## src/rtl/melody_player.sv

```systemverilog
// melody_player: steps through a fixed note ROM on beat edges and drives a square-wave tone
//   clk_5MHz  in   5 MHz system clock
//   rst       in   synchronous active-high reset
//   beat_clk  in   slow beat square wave, one step per rising edge
//   select    in   1 = play, 0 = pause
//   beep      out  square-wave tone, half-period from the current note
//   note_idx  out  current melody step
//   playing   out  1 while select=1 and the current step is not a rest
module melody_player #(
   parameter int LAST_STEP = 31
) (
   input  logic       clk_5MHz,
   input  logic       rst,
   input  logic       beat_clk,
   input  logic       select,
   output logic       beep,
   output logic [4:0] note_idx,
   output logic       playing
);
   localparam logic [3:0] NOTES [32] = '{
      4'd1, 4'd1, 4'd5, 4'd5, 4'd6, 4'd6, 4'd5, 4'd0,
      4'd4, 4'd4, 4'd3, 4'd3, 4'd2, 4'd2, 4'd1, 4'd0,
      4'd5, 4'd5, 4'd4, 4'd4, 4'd3, 4'd3, 4'd2, 4'd0,
      4'd5, 4'd5, 4'd4, 4'd4, 4'd3, 4'd3, 4'd2, 4'd0
   };
   function automatic logic [13:0] hp_of(input logic [3:0] c);
      case (c)
         4'd1:    hp_of = 14'd9556;
         4'd2:    hp_of = 14'd8513;
         4'd3:    hp_of = 14'd7584;
         4'd4:    hp_of = 14'd7159;
         4'd5:    hp_of = 14'd6378;
         4'd6:    hp_of = 14'd5682;
         4'd7:    hp_of = 14'd5062;
         4'd8:    hp_of = 14'd4778;
         4'd9:    hp_of = 14'd4257;
         4'd10:   hp_of = 14'd3792;
         4'd11:   hp_of = 14'd3580;
         4'd12:   hp_of = 14'd3189;
         4'd13:   hp_of = 14'd2841;
         4'd14:   hp_of = 14'd2531;
         default: hp_of = 14'd0;
      endcase
   endfunction
   function automatic logic is_rest(input logic [3:0] c);
      return (c == 4'd0) || (c == 4'd15);
   endfunction
   logic        r_beat_q;
   logic        r_beep;
   logic        r_playing;
   logic [4:0]  r_note_idx;
   logic [13:0] r_cnt;
   logic [3:0]  w_code;
   logic [13:0] w_hp;
   logic        w_adv;
   logic [4:0]  w_idx_nxt;
   assign w_code    = NOTES[r_note_idx];
   assign w_hp      = hp_of(w_code);
   assign w_adv     = beat_clk & ~r_beat_q & select;
   assign w_idx_nxt = !w_adv ? r_note_idx : (r_note_idx == 5'(LAST_STEP)) ? 5'd0 : r_note_idx + 5'd1;
   always_ff @(posedge clk_5MHz) begin
      if (rst) begin
         r_beat_q   <= 1'b0;
         r_beep     <= 1'b0;
         r_playing  <= 1'b0;
         r_note_idx <= 5'd0;
         r_cnt      <= 14'd0;
      end else begin
         r_beat_q   <= beat_clk;
         r_note_idx <= w_idx_nxt;
         // playing follows the step being entered so it lines up with note_idx
         r_playing  <= select & ~is_rest(NOTES[w_idx_nxt]);
         if (!select) begin
            r_cnt  <= 14'd0;
            r_beep <= 1'b0;
         end else if (w_adv) begin
            // restart the tone period on a new step; beep level carries over
            r_cnt  <= 14'd0;
         end else if (is_rest(w_code)) begin
            r_cnt  <= 14'd0;
            r_beep <= 1'b0;
         end else if (r_cnt == w_hp - 14'd1) begin
            r_cnt  <= 14'd0;
            r_beep <= ~r_beep;
         end else begin
            r_cnt  <= r_cnt + 14'd1;
         end
      end
   end
   assign beep     = r_beep;
   assign note_idx = r_note_idx;
   assign playing  = r_playing;
endmodule
```

## config.mk

```make
export PLATFORM = asap7
export DESIGN_NAME = melody_player
export DESIGN_NICKNAME = d
export VERILOG_FILES = /design/src/rtl/melody_player.sv
export SDC_FILE = /design/constraint.sdc
export NUM_CORES = 1
export LEC_CHECK = 0
export BUFFER_PORTS_ARGS = -buffer_cell BUFx4_ASAP7_75t_R
export CAP_MARGIN = 20
export CORE_MARGIN = 1.5
export CORE_UTILIZATION = 40
export CORNER = TC
export CTS_CLUSTER_DIAMETER = 30
export DETAILED_ROUTE_END_ITERATION = 6
export PLACE_DENSITY = 0.71
export SYNTH_ARGS = -nofsm -noshare
export SYNTH_HDL_FRONTEND = slang
export SYNTH_SLANG_ARGS = --single-unit
```

## constraint.sdc

```tcl
# times in ps, capacitances in fF
create_clock -name clk_5MHz -period 370 [get_ports clk_5MHz]
set_input_delay 55.5 -clock clk_5MHz [delete_from_list [all_inputs] [get_ports clk_5MHz]]
set_output_delay 55.5 -clock clk_5MHz [all_outputs]
set_load 5 [all_outputs]
```

==> impl.org, run 1 <==
** GRT
- Global routing used 4.45% of the available tracks.
- Entering global routing, the biggest net connects 19 pins.
- First-pass GRT wire length :: 634 um
- Overflow left after global routing :: 0
- Via count of the first global-routing pass :: 1408

** Power and ir drop
- Combinational logic is responsible for 12.1% of the overall power.
- Summed over all nets, the switching power comes to 0.0305 mW.
- Lkg Pwr :: 28.2 nW
- The clock network is responsible for 27.3% of the overall power.
- The internal power of the cells totals 0.0874 mW.
- Fraction of power spent switching nets :: 25.8%
- Per report_power, the sequential group accounts for 60.6% of the total.
- Pwr per Cell Area :: 4640 mW/mm^2
- Max IR drop VDD :: 1170 uV

** Timing
- Setup repair after global routing missed its margin :: true
- Counting I/O delays and the setup requirement, the final critical path takes 364 ps.
- Of the available clock period, the critical path in the final layout requires 98.3%.
- At the pin with the least slew margin, the transition time is 49.5 ps.
- Final setup viols :: 0
- Max Slew Vio Count :: 0
- Headroom to the max-slew limit came out at 84.5%.
- Timing-limited maximum frequency :: 2.75 GHz
- Clock skew :: 4.44 ps
- Fin. Hold Viols :: 0

** Critical path
- The signal on the critical path passes through OR4x2, OR3x1, OR3x1, OR3x1, OR3x1, OR2x2, XOR2x2, AND2x4.
- Cell depth of the worst setup path :: 8
- Origin of the worst setup path :: r_cnt[2]
- On the critical path, the stage with the largest delay is an instance of DFFHQNx1.
- Most used cell along the critical path :: OR3x1
- Endpoint of the lowest-slack register-to-register path :: r_cnt[13]
- Family with the most delay on the worst path :: simple AND/OR/NAND/NOR gates
- Number of cell instances on the worst register-to-register path :: 8
- Worst setup endpoint :: r_cnt[13]
- Maximum cell stage delay along the critical path :: 62 ps
- Required time at the endpoint of the critical path :: 409 ps
- STA classifies the critical path endpoint as a flop.
- Startpoint of the worst-slack reg-to-reg timing path :: r_cnt[2]
- Arrival time at the worst endpoint :: 402 ps
- The critical path is of the flop to flop type.
- In this run the worst path has a maximum fanout of 4.
- The number of buffers and inverters on the critical path is 0.
- Sort of element at the start of the critical path :: flop
- For flop-to-flop paths, the worst setup slack is 6 ps.

** Yosys
- When the netlist entered floorplanning its net count stood at 167.
- In this run, synthesis produced a sequential element count of 22.
- Avg Cell Area, Syn :: 0.130 um^2
- Netlist area before placement :: 21.2 um^2
- Number of warnings reported in the yosys synthesis log :: 1
- In this run, distinct cell masters in the synthesized netlist total 31.
- Area fraction of the dominant cell type after synthesis :: 30.3%
- Cell count after synthesis :: 163
- Sorting the synthesized cells by area gives the leading types as DFFHQNx1 30%, XNOR2x2 9.1%, XOR2x2 7.6%, AND2x2 5.8%, AND3x1 5.4%.
- Of all cell types, the one taking the most synthesized area is DFFHQNx1.
- Sequential area share after synthesis :: 30.3%

** Cells and area
- With fillers left out, the area of the finished cells amounts to 25.4 um^2.
- Leaving out fill and tap cells, the most frequent cells in the layout are 22 x DFFHQNx1, 17 x BUFx3, 14 x AND2x2.
- Total number of nets in the final design :: 195
- Layout Cells excl Fill :: 242
- The repair_antennas step left the layout with diodes totalling 0.
- From synthesis to final layout, the design area changed by 20.0%.
- Share of cells above drive strength 1 :: 46.3%
- Commonest non-fill, non-tap cell in the layout :: DFFHQNx1
- Fill cells in the final layout number 249.

** Clock tree
- TritonCTS built the clock tree.
- Clock-pin slew was measured on the worst setup and hold paths at 39 ps.
- H-tree lvl count :: 1
- Clock latency on the worst-skew pair, taken at its later pin, is 49 ps.
- Counting every sink on the clock net gives 22.
- Clock tree root driver cell :: BUFx2
- The clock passes through at most 2 buffers.
- Number of hold buffers added after CTS :: 0
- CTS Buf Count :: 3

** Floorplan
- Horizontal extent of the die :: 10.3 um
- Area enclosed by the die boundary :: 106 um^2
- The floorplan has 26 rows.
- The core region is 50.8 um^2.
- Die H :: 10.3 um
- In this run the count of I/O pins placed on the die edge is 11.
- Starting density of the core :: 41.7%

** Run status
- Status :: finished clean

** Place
- Placer Congestion :: 0.490
- Total half-perimeter wirelength after legalization and detailed placement :: 314 um
- Input and output buffers added on the ports amount to 10.
- Once placement finished, the instance area stood at 24.9 um^2.
- Dpl cells :: 236

** Detailed routing
- Remaining antenna violation count :: 0
- Total detailed-routing wirelength :: 386 um
- In the routed design, unresolved DRC markers number 0.
- The first routing iteration left 44 violations.
- Via-to-Cell Ratio :: 6.30
- Drt pass-1 iters :: 3
- Vias after detailed routing :: 1525
- After detailed routing, the average wire length per cell comes to 1.60 um.

** Job
- Max-cap violations :: 0

** Min path
- Tightest Hold Check Type :: primary input to flop
cells by family (layout without fill, tap and decap cells):
kind of cell / count (synthesis) / count (layout) / share of synthesized area (%)
AO/OA/AOI/OAI: 32 / 32 / 16.7
XOR/XNOR: 22 / 22 / 16.7
buffers and inverters: 17 / 44 / 4.96
flip-flops: 22 / 22 / 30.3
AND/OR/NAND/NOR: 70 / 70 / 31.4
power by group through the flow:
stage,Clock [mW],Sequential [mW],Combinational [mW]
2_1_floorplan,0,0.0750,0.00958
3_3_place_gp,0,0.0747,0.0141
3_5_place_dp,0,0.0747,0.0142
4_1_cts,0.0328,0.0714,0.0144
5_1_grt,0.0345,0.0715,0.0149
6_report,0.0322,0.0714,0.0143
registers in the layout, indices dropped and copies added (netlist names):
signal / count
playing: 1
r_beat_q: 1
note_idx: 5
r_cnt: 14
beep: 1
metal layers:
metal  share of wire (%)  vias to the layer above  routed length [um]  global-route usage, %
M2                    37                      831                 141                   8.84
M3                    55                       66                 212                   10.2
M5                   1.3                        0                   5                  0.923
M6                     0                        0                   0                      0
M4                   6.7                       12                  26                   1.30
M1                     -                      616                   -                      -
M7                     0                        -                   0                      0
cells in the mapped netlist:
master and number:
INVx1 7, AND3x1 13, OR4x2 1, BUFx3 4
XOR2x2 10, BUFx2 3, OR2x2 2, AND2x2 14
NAND3x1 2, AOI21x1 1, AO22x1 2, NOR3x1 2
AND4x1 4, OA21x2 3, OAI22x1 1, NAND2x1 11
AOI22x1 1, OR4x1 2, DFFHQNx1 22, NOR2x1 6
AND4x2 1, AND2x4 1, XNOR2x2 12, OA211x2 4
OR3x1 10, AND5x1 1, OA22x2 1, OAI21x1 6
AO221x1 2, INVx2 3, AO21x1 11
area by class of cell:
class	count	area [um^2]	area share, %
clock buffer	3	0.219	0.861
multi-input combinational	124	13.8	54.2
sequential	22	6.42	25.2
tap	52	1.52	5.97
clock inverter	1	0.0729	0.287
inverter	10	0.496	1.95
timing repair buffer	30	2.92	11.5
metrics by stage:
stage | power (mW) | setup TNS (ps) | worst slack [ps] | hold WS (ps) | utilization [%]
finish | 0.118 | 0 | 6.42 | 16.5 | 50.0
floorplan | 0.0846 | -9.90 | -9.90 | 52.7 | -
detailed placement | 0.0889 | 0 | 2.83 | 69.1 | 48.9
global placement | 0.0887 | 0 | 7.61 | 69.7 | 48.9
CTS | 0.119 | 0 | 0.290 | 15.8 | 49.6
global route | 0.121 | -0.632 | -0.632 | 14.6 | 50.0
worst min-delay path by stage:
stage               start          end  slack, ps  cells past startpoint
detailed placement   beep         beep         69                      2
finish                rst  note_idx[0]         17                      2
floorplan             rst  note_idx[0]         53                      1
global route          rst  note_idx[0]         15                      2
CTS                   rst  note_idx[0]         16                      2
global placement     beep         beep         70                      2
repair_timing:
action,CTS,global route
resized for setup,1,1
endpoints found under the hold margin,0,0
setup buffers,0,2
endpoints found under the setup margin,4,2
pin swaps,0,3
Power figures use the tool's default switching activity.
==> run 2: changes to the inputs <==
- SETUP_SLACK_MARGIN: default -> 40.0
==> run 2 against run 1 <==
Clock power is 2% higher; first-iteration DRC count is 50% lower; combinational power is 4% higher; clock-buffer cell count stayed put; total power is 1.3% higher; largest power group unchanged; highest routed layer unchanged.
==> impl.org, run 2 (synthesis gave the netlist of run 1 again) <==
** Run status
- The flow ran to the end, and the final reports show no timing, DRC or antenna violations.

** Power and ir drop
- For this design the ratio of total power to cell area is 4430 mW/mm^2.
- Lkg Pwr :: 31.9 nW
- Across the VDD grid, the largest voltage drop is 1300 uV.
- Summing internal, switching and leakage power gives 0.119 mW.

** Cells and area
- The library cell used most frequently in the layout, excluding fill and tap cells, is BUFx3.
- After the last flow step, the layout net total stands at 210.
- After filler insertion, the fill cell instance count of the layout stands at 234.
- Share of cells above drive strength 1 :: 50.7%
- In the layout the commonest cells are 30 x BUFx3, 22 x DFFHQNx1, 13 x AND2x2, 13 x AND3x1, 12 x XNOR2x2.
- Antenna fix cells :: 0
- The multi-input combinational cells in the finished layout cover a total of 14.0 um^2.
- More flip-flops sit in one register than any other, and that register is r_cnt.
- Final non-filler cell area :: 27.0 um^2
- Layout overhead on the synthesized area :: 27.4%
- Summing all flip-flop and latch instances after layout gives 6.42 um^2.
- Number of flip-flops in the largest register :: 14

** GRT
- Pin count of the biggest net entering global routing :: 14
- Aggregate global-route resource usage :: 4.78%
- The first global-routing pass estimated 688 um of wire.
- Overflow left after global routing :: 0
- The number of global-route vias before repair came to 1505.

** Critical path
- The slowest stage of the critical path is the DFFHQNx1 cell.
- Number of cell instances on the worst register-to-register path :: 10
- STA classifies the critical path endpoint as a flop.
- Startpoint-to-endpoint class of the critical path :: flop to flop
- Cell depth of the worst setup path :: 10
- The largest single stage delay on the critical path is 67 ps.
- Family with the most delay on the worst path :: simple AND/OR/NAND/NOR gates
- Data arrives at the worst endpoint at 402 ps.
- Cell-by-cell trace of the critical path :: BUFx6f, INVx4, OR4x1, OA211x2, XOR2x2, AND4x1, AND4x2, BUFx3, NOR2x2, AND2x2
- At the worst endpoint, the required time is 422 ps.
- Of all nets on the critical path, the largest fanout is 7.
- STA classifies the critical path startpoint as a flop.
- Buffers & Inverters on Critical Path :: 3

** Detailed routing
- The final layout contains routed wiring with a total length of 418 um.
- The routed design uses 230 um of M3 wire.
- Remaining antenna violation count :: 0
- Routed wire length on M4 :: 25 um
- Dividing the detail-routed wire length by the instance count gives 1.63 um.
- Drt initial violations :: 22
- Via-to-Cell Ratio :: 6.25
- WL M2 :: 157 um
- Drt pass-1 iters :: 2
- Drc violations :: 0
- The routed layout has 1607 vias.

** Place
- Buffers added on ports :: 10
- Placed Area :: 24.5 um^2
- The HPWL after detailed placement is 297 um.
- The congestion estimate from routability-driven global placement came to 0.487.

** Clock tree
- After clock tree synthesis, the clock-pin slew on the worst setup and hold paths is 40 ps.
- The longest clock path from root to sink contains 2 buffers.
- Number of hold buffers added after CTS :: 0
- H-tree lvl count :: 1
- Clock latency of the later-clocked register in the worst-skew pair :: 51 ps
- The clock drives 22 sinks.
- Clock tree root driver cell :: BUFx2
- TritonCTS built the clock tree.
- The number of clock buffers added by TritonCTS is 3.

** Timing
- Final-layout worst hold slack :: 16.2 ps
- Setup violations remaining at the end of the flow were counted as 0.
- Setup repair after global routing missed its margin :: true
- The final critical path takes up 94.7% of the cycle.
- Final critical-path required period :: 351 ps
- Static timing analysis puts the maximum clock frequency at 2.85 GHz.
- Max Slew Vio Count :: 0
- Slew of the pin with the lowest slew margin :: 59.1 ps
- Setup TNS :: 0 ps
- Fin. Hold Viols :: 0
- The worst pin sits at a relative slew slack of 81.5%.
- Clock skew :: 5.62 ps

** Min path
- Tightest Hold Check Type :: primary input to flop
- Number of instances on the worst hold path :: 2

** Job
- Max-cap violations :: 0

** Floorplan
- Number of ports placed on the die boundary :: 11
- Area enclosed by the die boundary :: 106 um^2
- Horizontal extent of the die :: 10.3 um
- Once the floorplan was initialized, standard cells occupied 41.7% of the core.
- The floorplan has 26 rows.
- Core Area :: 50.8 um^2
- In this run the vertical extent of the chip is 10.3 um.
run 2: routing by layer:
| metal | GRT usage (%) | part of all wire [%] | vias up |
|---|---|---|---|
| M6 | 0 | 0 | 0 |
| M3 | 10.9 | 55 | 64 |
| M2 | 9.90 | 38 | 884 |
| M1 | - | - | 647 |
| M4 | 1.38 | 6.0 | 12 |
| M5 | 0.615 | 0.96 | 0 |
| M7 | 0 | 0 | - |
run 2: final cells by class:
type,instances,area share [%]
inverter,10,2.00
clock inverter,1,0.270
multi-input combinational,125,51.9
timing repair buffer,44,15.7
sequential,22,23.8
clock buffer,3,0.810
tap,52,5.62
run 2: worst paths after layout:
path,startpoint,endpoint,slack [ps]
setup reg to reg,note_idx[4],r_cnt[6],19
hold reg to reg,r_cnt[12],r_cnt[12],67
setup / recovery,note_idx[4],r_cnt[6],19
hold / removal,rst,note_idx[0],16
run 2: timing repair:
item                       4_1_cts  5_1_grt
setup endpoints to repair       14       14
setup buffers                   16        6
gates resized for setup          2        4
cloned                           1        0
pin swaps                        2       12
run 2: worst reg2reg max path, stage delays in order (launching register included):
cell and delay [ps]:
DFFHQNx1 67, BUFx6f 25, INVx4 8, OR4x1 40, OA211x2 41, XOR2x2 34, AND4x1 27, AND4x2 43
BUFx3 23, NOR2x2 16, AND2x2 29
run 2: where the power goes:
part           switching [mW]  leakage (nW)  internal (mW)  total (mW)
combinational         0.00728          26.8        0.00762      0.0149
sequential           0.000969          4.84         0.0706      0.0716
clock                  0.0233         0.281        0.00959      0.0329
run 2: metrics by stage:
stage / worst slack (ps) / std cells / utilization [%]
after global placement: 12.9 / 230 / 48.3
after floorplan: -9.02 / 163 / -
after CTS: 23.7 / 251 / 51.8
after global routing: 14.3 / 257 / 53.1
final: 19.4 / 257 / 53.1
after detailed placement: 8.85 / 230 / 48.3
==> run 3: changes to the inputs <==
- BUFFER_PORTS_ARGS: -buffer_cell BUFx4_ASAP7_75t_R -> -buffer_cell BUFx2_ASAP7_75t_R
- SLEW_MARGIN: default -> 20
==> run 3 against run 2 <==
Worst setup slack better by 1.3 ps; flip-flop and latch count unchanged; hold slack worse by 6.0 ps; cell area down 1.2%; fmax up 0.37%; via count up 0.25%; clock power up 1%; clock skew down 0.31 ps.
==> impl.org, run 3 (synthesis gave the netlist of run 1 again) <==
** Run status
- The flow ran to the end, and the final reports show no timing, DRC or antenna violations.

** Floorplan
- The die is 10.3 um tall.
- The region available for standard cell placement spans 50.8 um^2.
- Horizontal extent of the die :: 10.3 um
- Number of core rows :: 26
- Number of ports placed on the die boundary :: 11
- The die covers 106 um^2.
- Starting density of the core :: 41.7%

** Detailed routing
- The count of nets left with antenna violations once routing finished came out at 0.
- DR WL/cell :: 1.65 um
- The routed layout has 1611 vias.
- For this run, the detailed router's first-pass iteration total came to 2.
- Via-to-Cell Ratio :: 6.32
- For this block, the routed nets add up to 422 um of wire.
- Drt initial violations :: 11
- Drc violations :: 0

** Cells and area
- Total number of nets in the final design :: 208
- The library cell used most frequently in the layout, excluding fill and tap cells, is BUFx3.
- Reg with most FFs :: r_cnt
- Share of cells above drive strength 1 :: 50.7%
- The number of antenna diodes in the final layout is 0.
- Total of fill cells in the finished design :: 254
- Total area of multi-input combinational cells :: 14.0 um^2
- The register with the most flip-flops in the layout has 14 of them.
- In the layout the commonest cells are 25 x BUFx3, 22 x DFFHQNx1, 14 x AND2x2.
- Area used by sequential logic in the layout :: 6.42 um^2
- Final non-filler cell area :: 26.7 um^2
- Compared with the post-synthesis result, the final layout area differs by 25.9%.

** Clock tree
- The tree is rooted in a BUFx2.
- The clock net in this run drives a total of 22 sinks.
- CTS Buf Count :: 3
- Clock-pin slew of the registers on the worst-case setup and hold paths :: 40 ps
- Counting along the longest clock path gives a buffer depth of 2.
- TritonCTS clock tree :: built
- Clock latency of the later-clocked register in the worst-skew pair :: 51 ps
- Number of hold buffers added after CTS :: 0
- CTS built an H-tree with a depth of 1.

** Timing
- Hold is met by 10.3 ps.
- In the finished design, the share of the clock period the worst path needs comes to 94.4%.
- Across all setup checks in the final design, the least slack found is 20.8 ps.
- Max Slew Vio Count :: 0
- At the pin with the least slew margin, the transition time is 59.4 ps.
- The worst pin sits at a relative slew slack of 81.4%.
- Setup TNS :: 0 ps
- Timing-limited maximum frequency :: 2.86 GHz
- Setup repair after global routing missed its margin :: true
- Final setup viols :: 0
- The total count of hold-check failures in the final report came to 0.
- Clock skew :: 5.31 ps
- The routed design could run at a clock period as short as 349 ps.

** Power and ir drop
- VDD sags by at most 1150 uV.
- Power spread over the standard cell area amounts to 4460 mW/mm^2.
- The design draws 0.119 mW.
- In this run the static leakage power is 31.1 nW.

** Place
- Total half-perimeter wirelength after legalization and detailed placement :: 299 um
- The placed instances occupy a cell area of 24.4 um^2.
- Pre-CTS setup slack :: 8.19 ps
- Buffers added on ports :: 10
- Placer Congestion :: 0.487

** GRT
- Global routing used 1.19% of the available M4 tracks.
- After global routing the overflow that remains totals 0.
- First-pass GRT wire length :: 640 um
- GR Util M3 :: 9.94%
- Via count of the first global-routing pass :: 1440
- Layer with the highest usage :: M3
- Global routing used 4.43% of the available tracks across all layers.
- Pin count of the biggest net entering global routing :: 19
- M2 Use GR :: 8.98%

** Critical path
- Startpoint-to-endpoint class of the critical path :: flop to flop
- Data arrives at the worst endpoint at 389 ps.
- Kind of end point of the critical path :: flop
- In this run the worst path has a maximum fanout of 8.
- Sort of element at the start of the critical path :: flop
- Required time at the endpoint of the critical path :: 410 ps

** Min path
- Tightest Hold Check Type :: primary input to flop

** Job
- The tool flagged a number of max-cap violations equal to 0.
-- run 3: timing repair --
item | CTS | global route
setup endpoints to repair | 14 | 14
cloned | 0 | 1
setup buffers | 7 | 12
gates resized for setup | 0 | 8
pin swaps | 2 | 16
-- run 3: where the power goes --
group          leakage, nW  switching [mW]  internal, mW
registers             4.84         0.00100        0.0706
clock network        0.281          0.0237       0.00959
logic                 26.0         0.00728       0.00679
-- run 3: final timing paths --
kind                            slack [ps]     endpoint  cells past startpoint         from
worst max-delay path                    21         beep                      8  note_idx[1]
worst min-delay path                    10  note_idx[0]                      2          rst
worst max register to register          21         beep                      8  note_idx[1]
worst min register to register          69         beep                      2         beep
-- run 3: cell type report --
type	count	area share, %
multi-input combinational	125	52.5
sequential	22	24.1
timing repair buffer	42	14.7
tap	52	5.69
inverter	10	2.02
clock buffer	3	0.820
clock inverter	1	0.273
-- run 3: critical path, cell delays in order, from the launching register on --
cell	delay (ps)
DFFHQNx1	71
BUFx6f	30
OR4x1	36
OA211x2	40
XOR2x2	33
AND4x1	30
AND4x2	41
AND5x1	39
AO21x1	17
-- run 3: layer usage --
metal  routed length (um)  up-vias
M2                    145      878
M7                      0        -
M6                      0        0
M1                      -      643
M5                      5        0
M3                    242       79
M4                     29       11
-- run 3: stage by stage --
step                      util, %  cells
after floorplan                 -    163
after global placement       48.0    231
after detailed placement     48.0    231
after CTS                    49.8    242
after global routing         52.5    255
final                        52.5    255
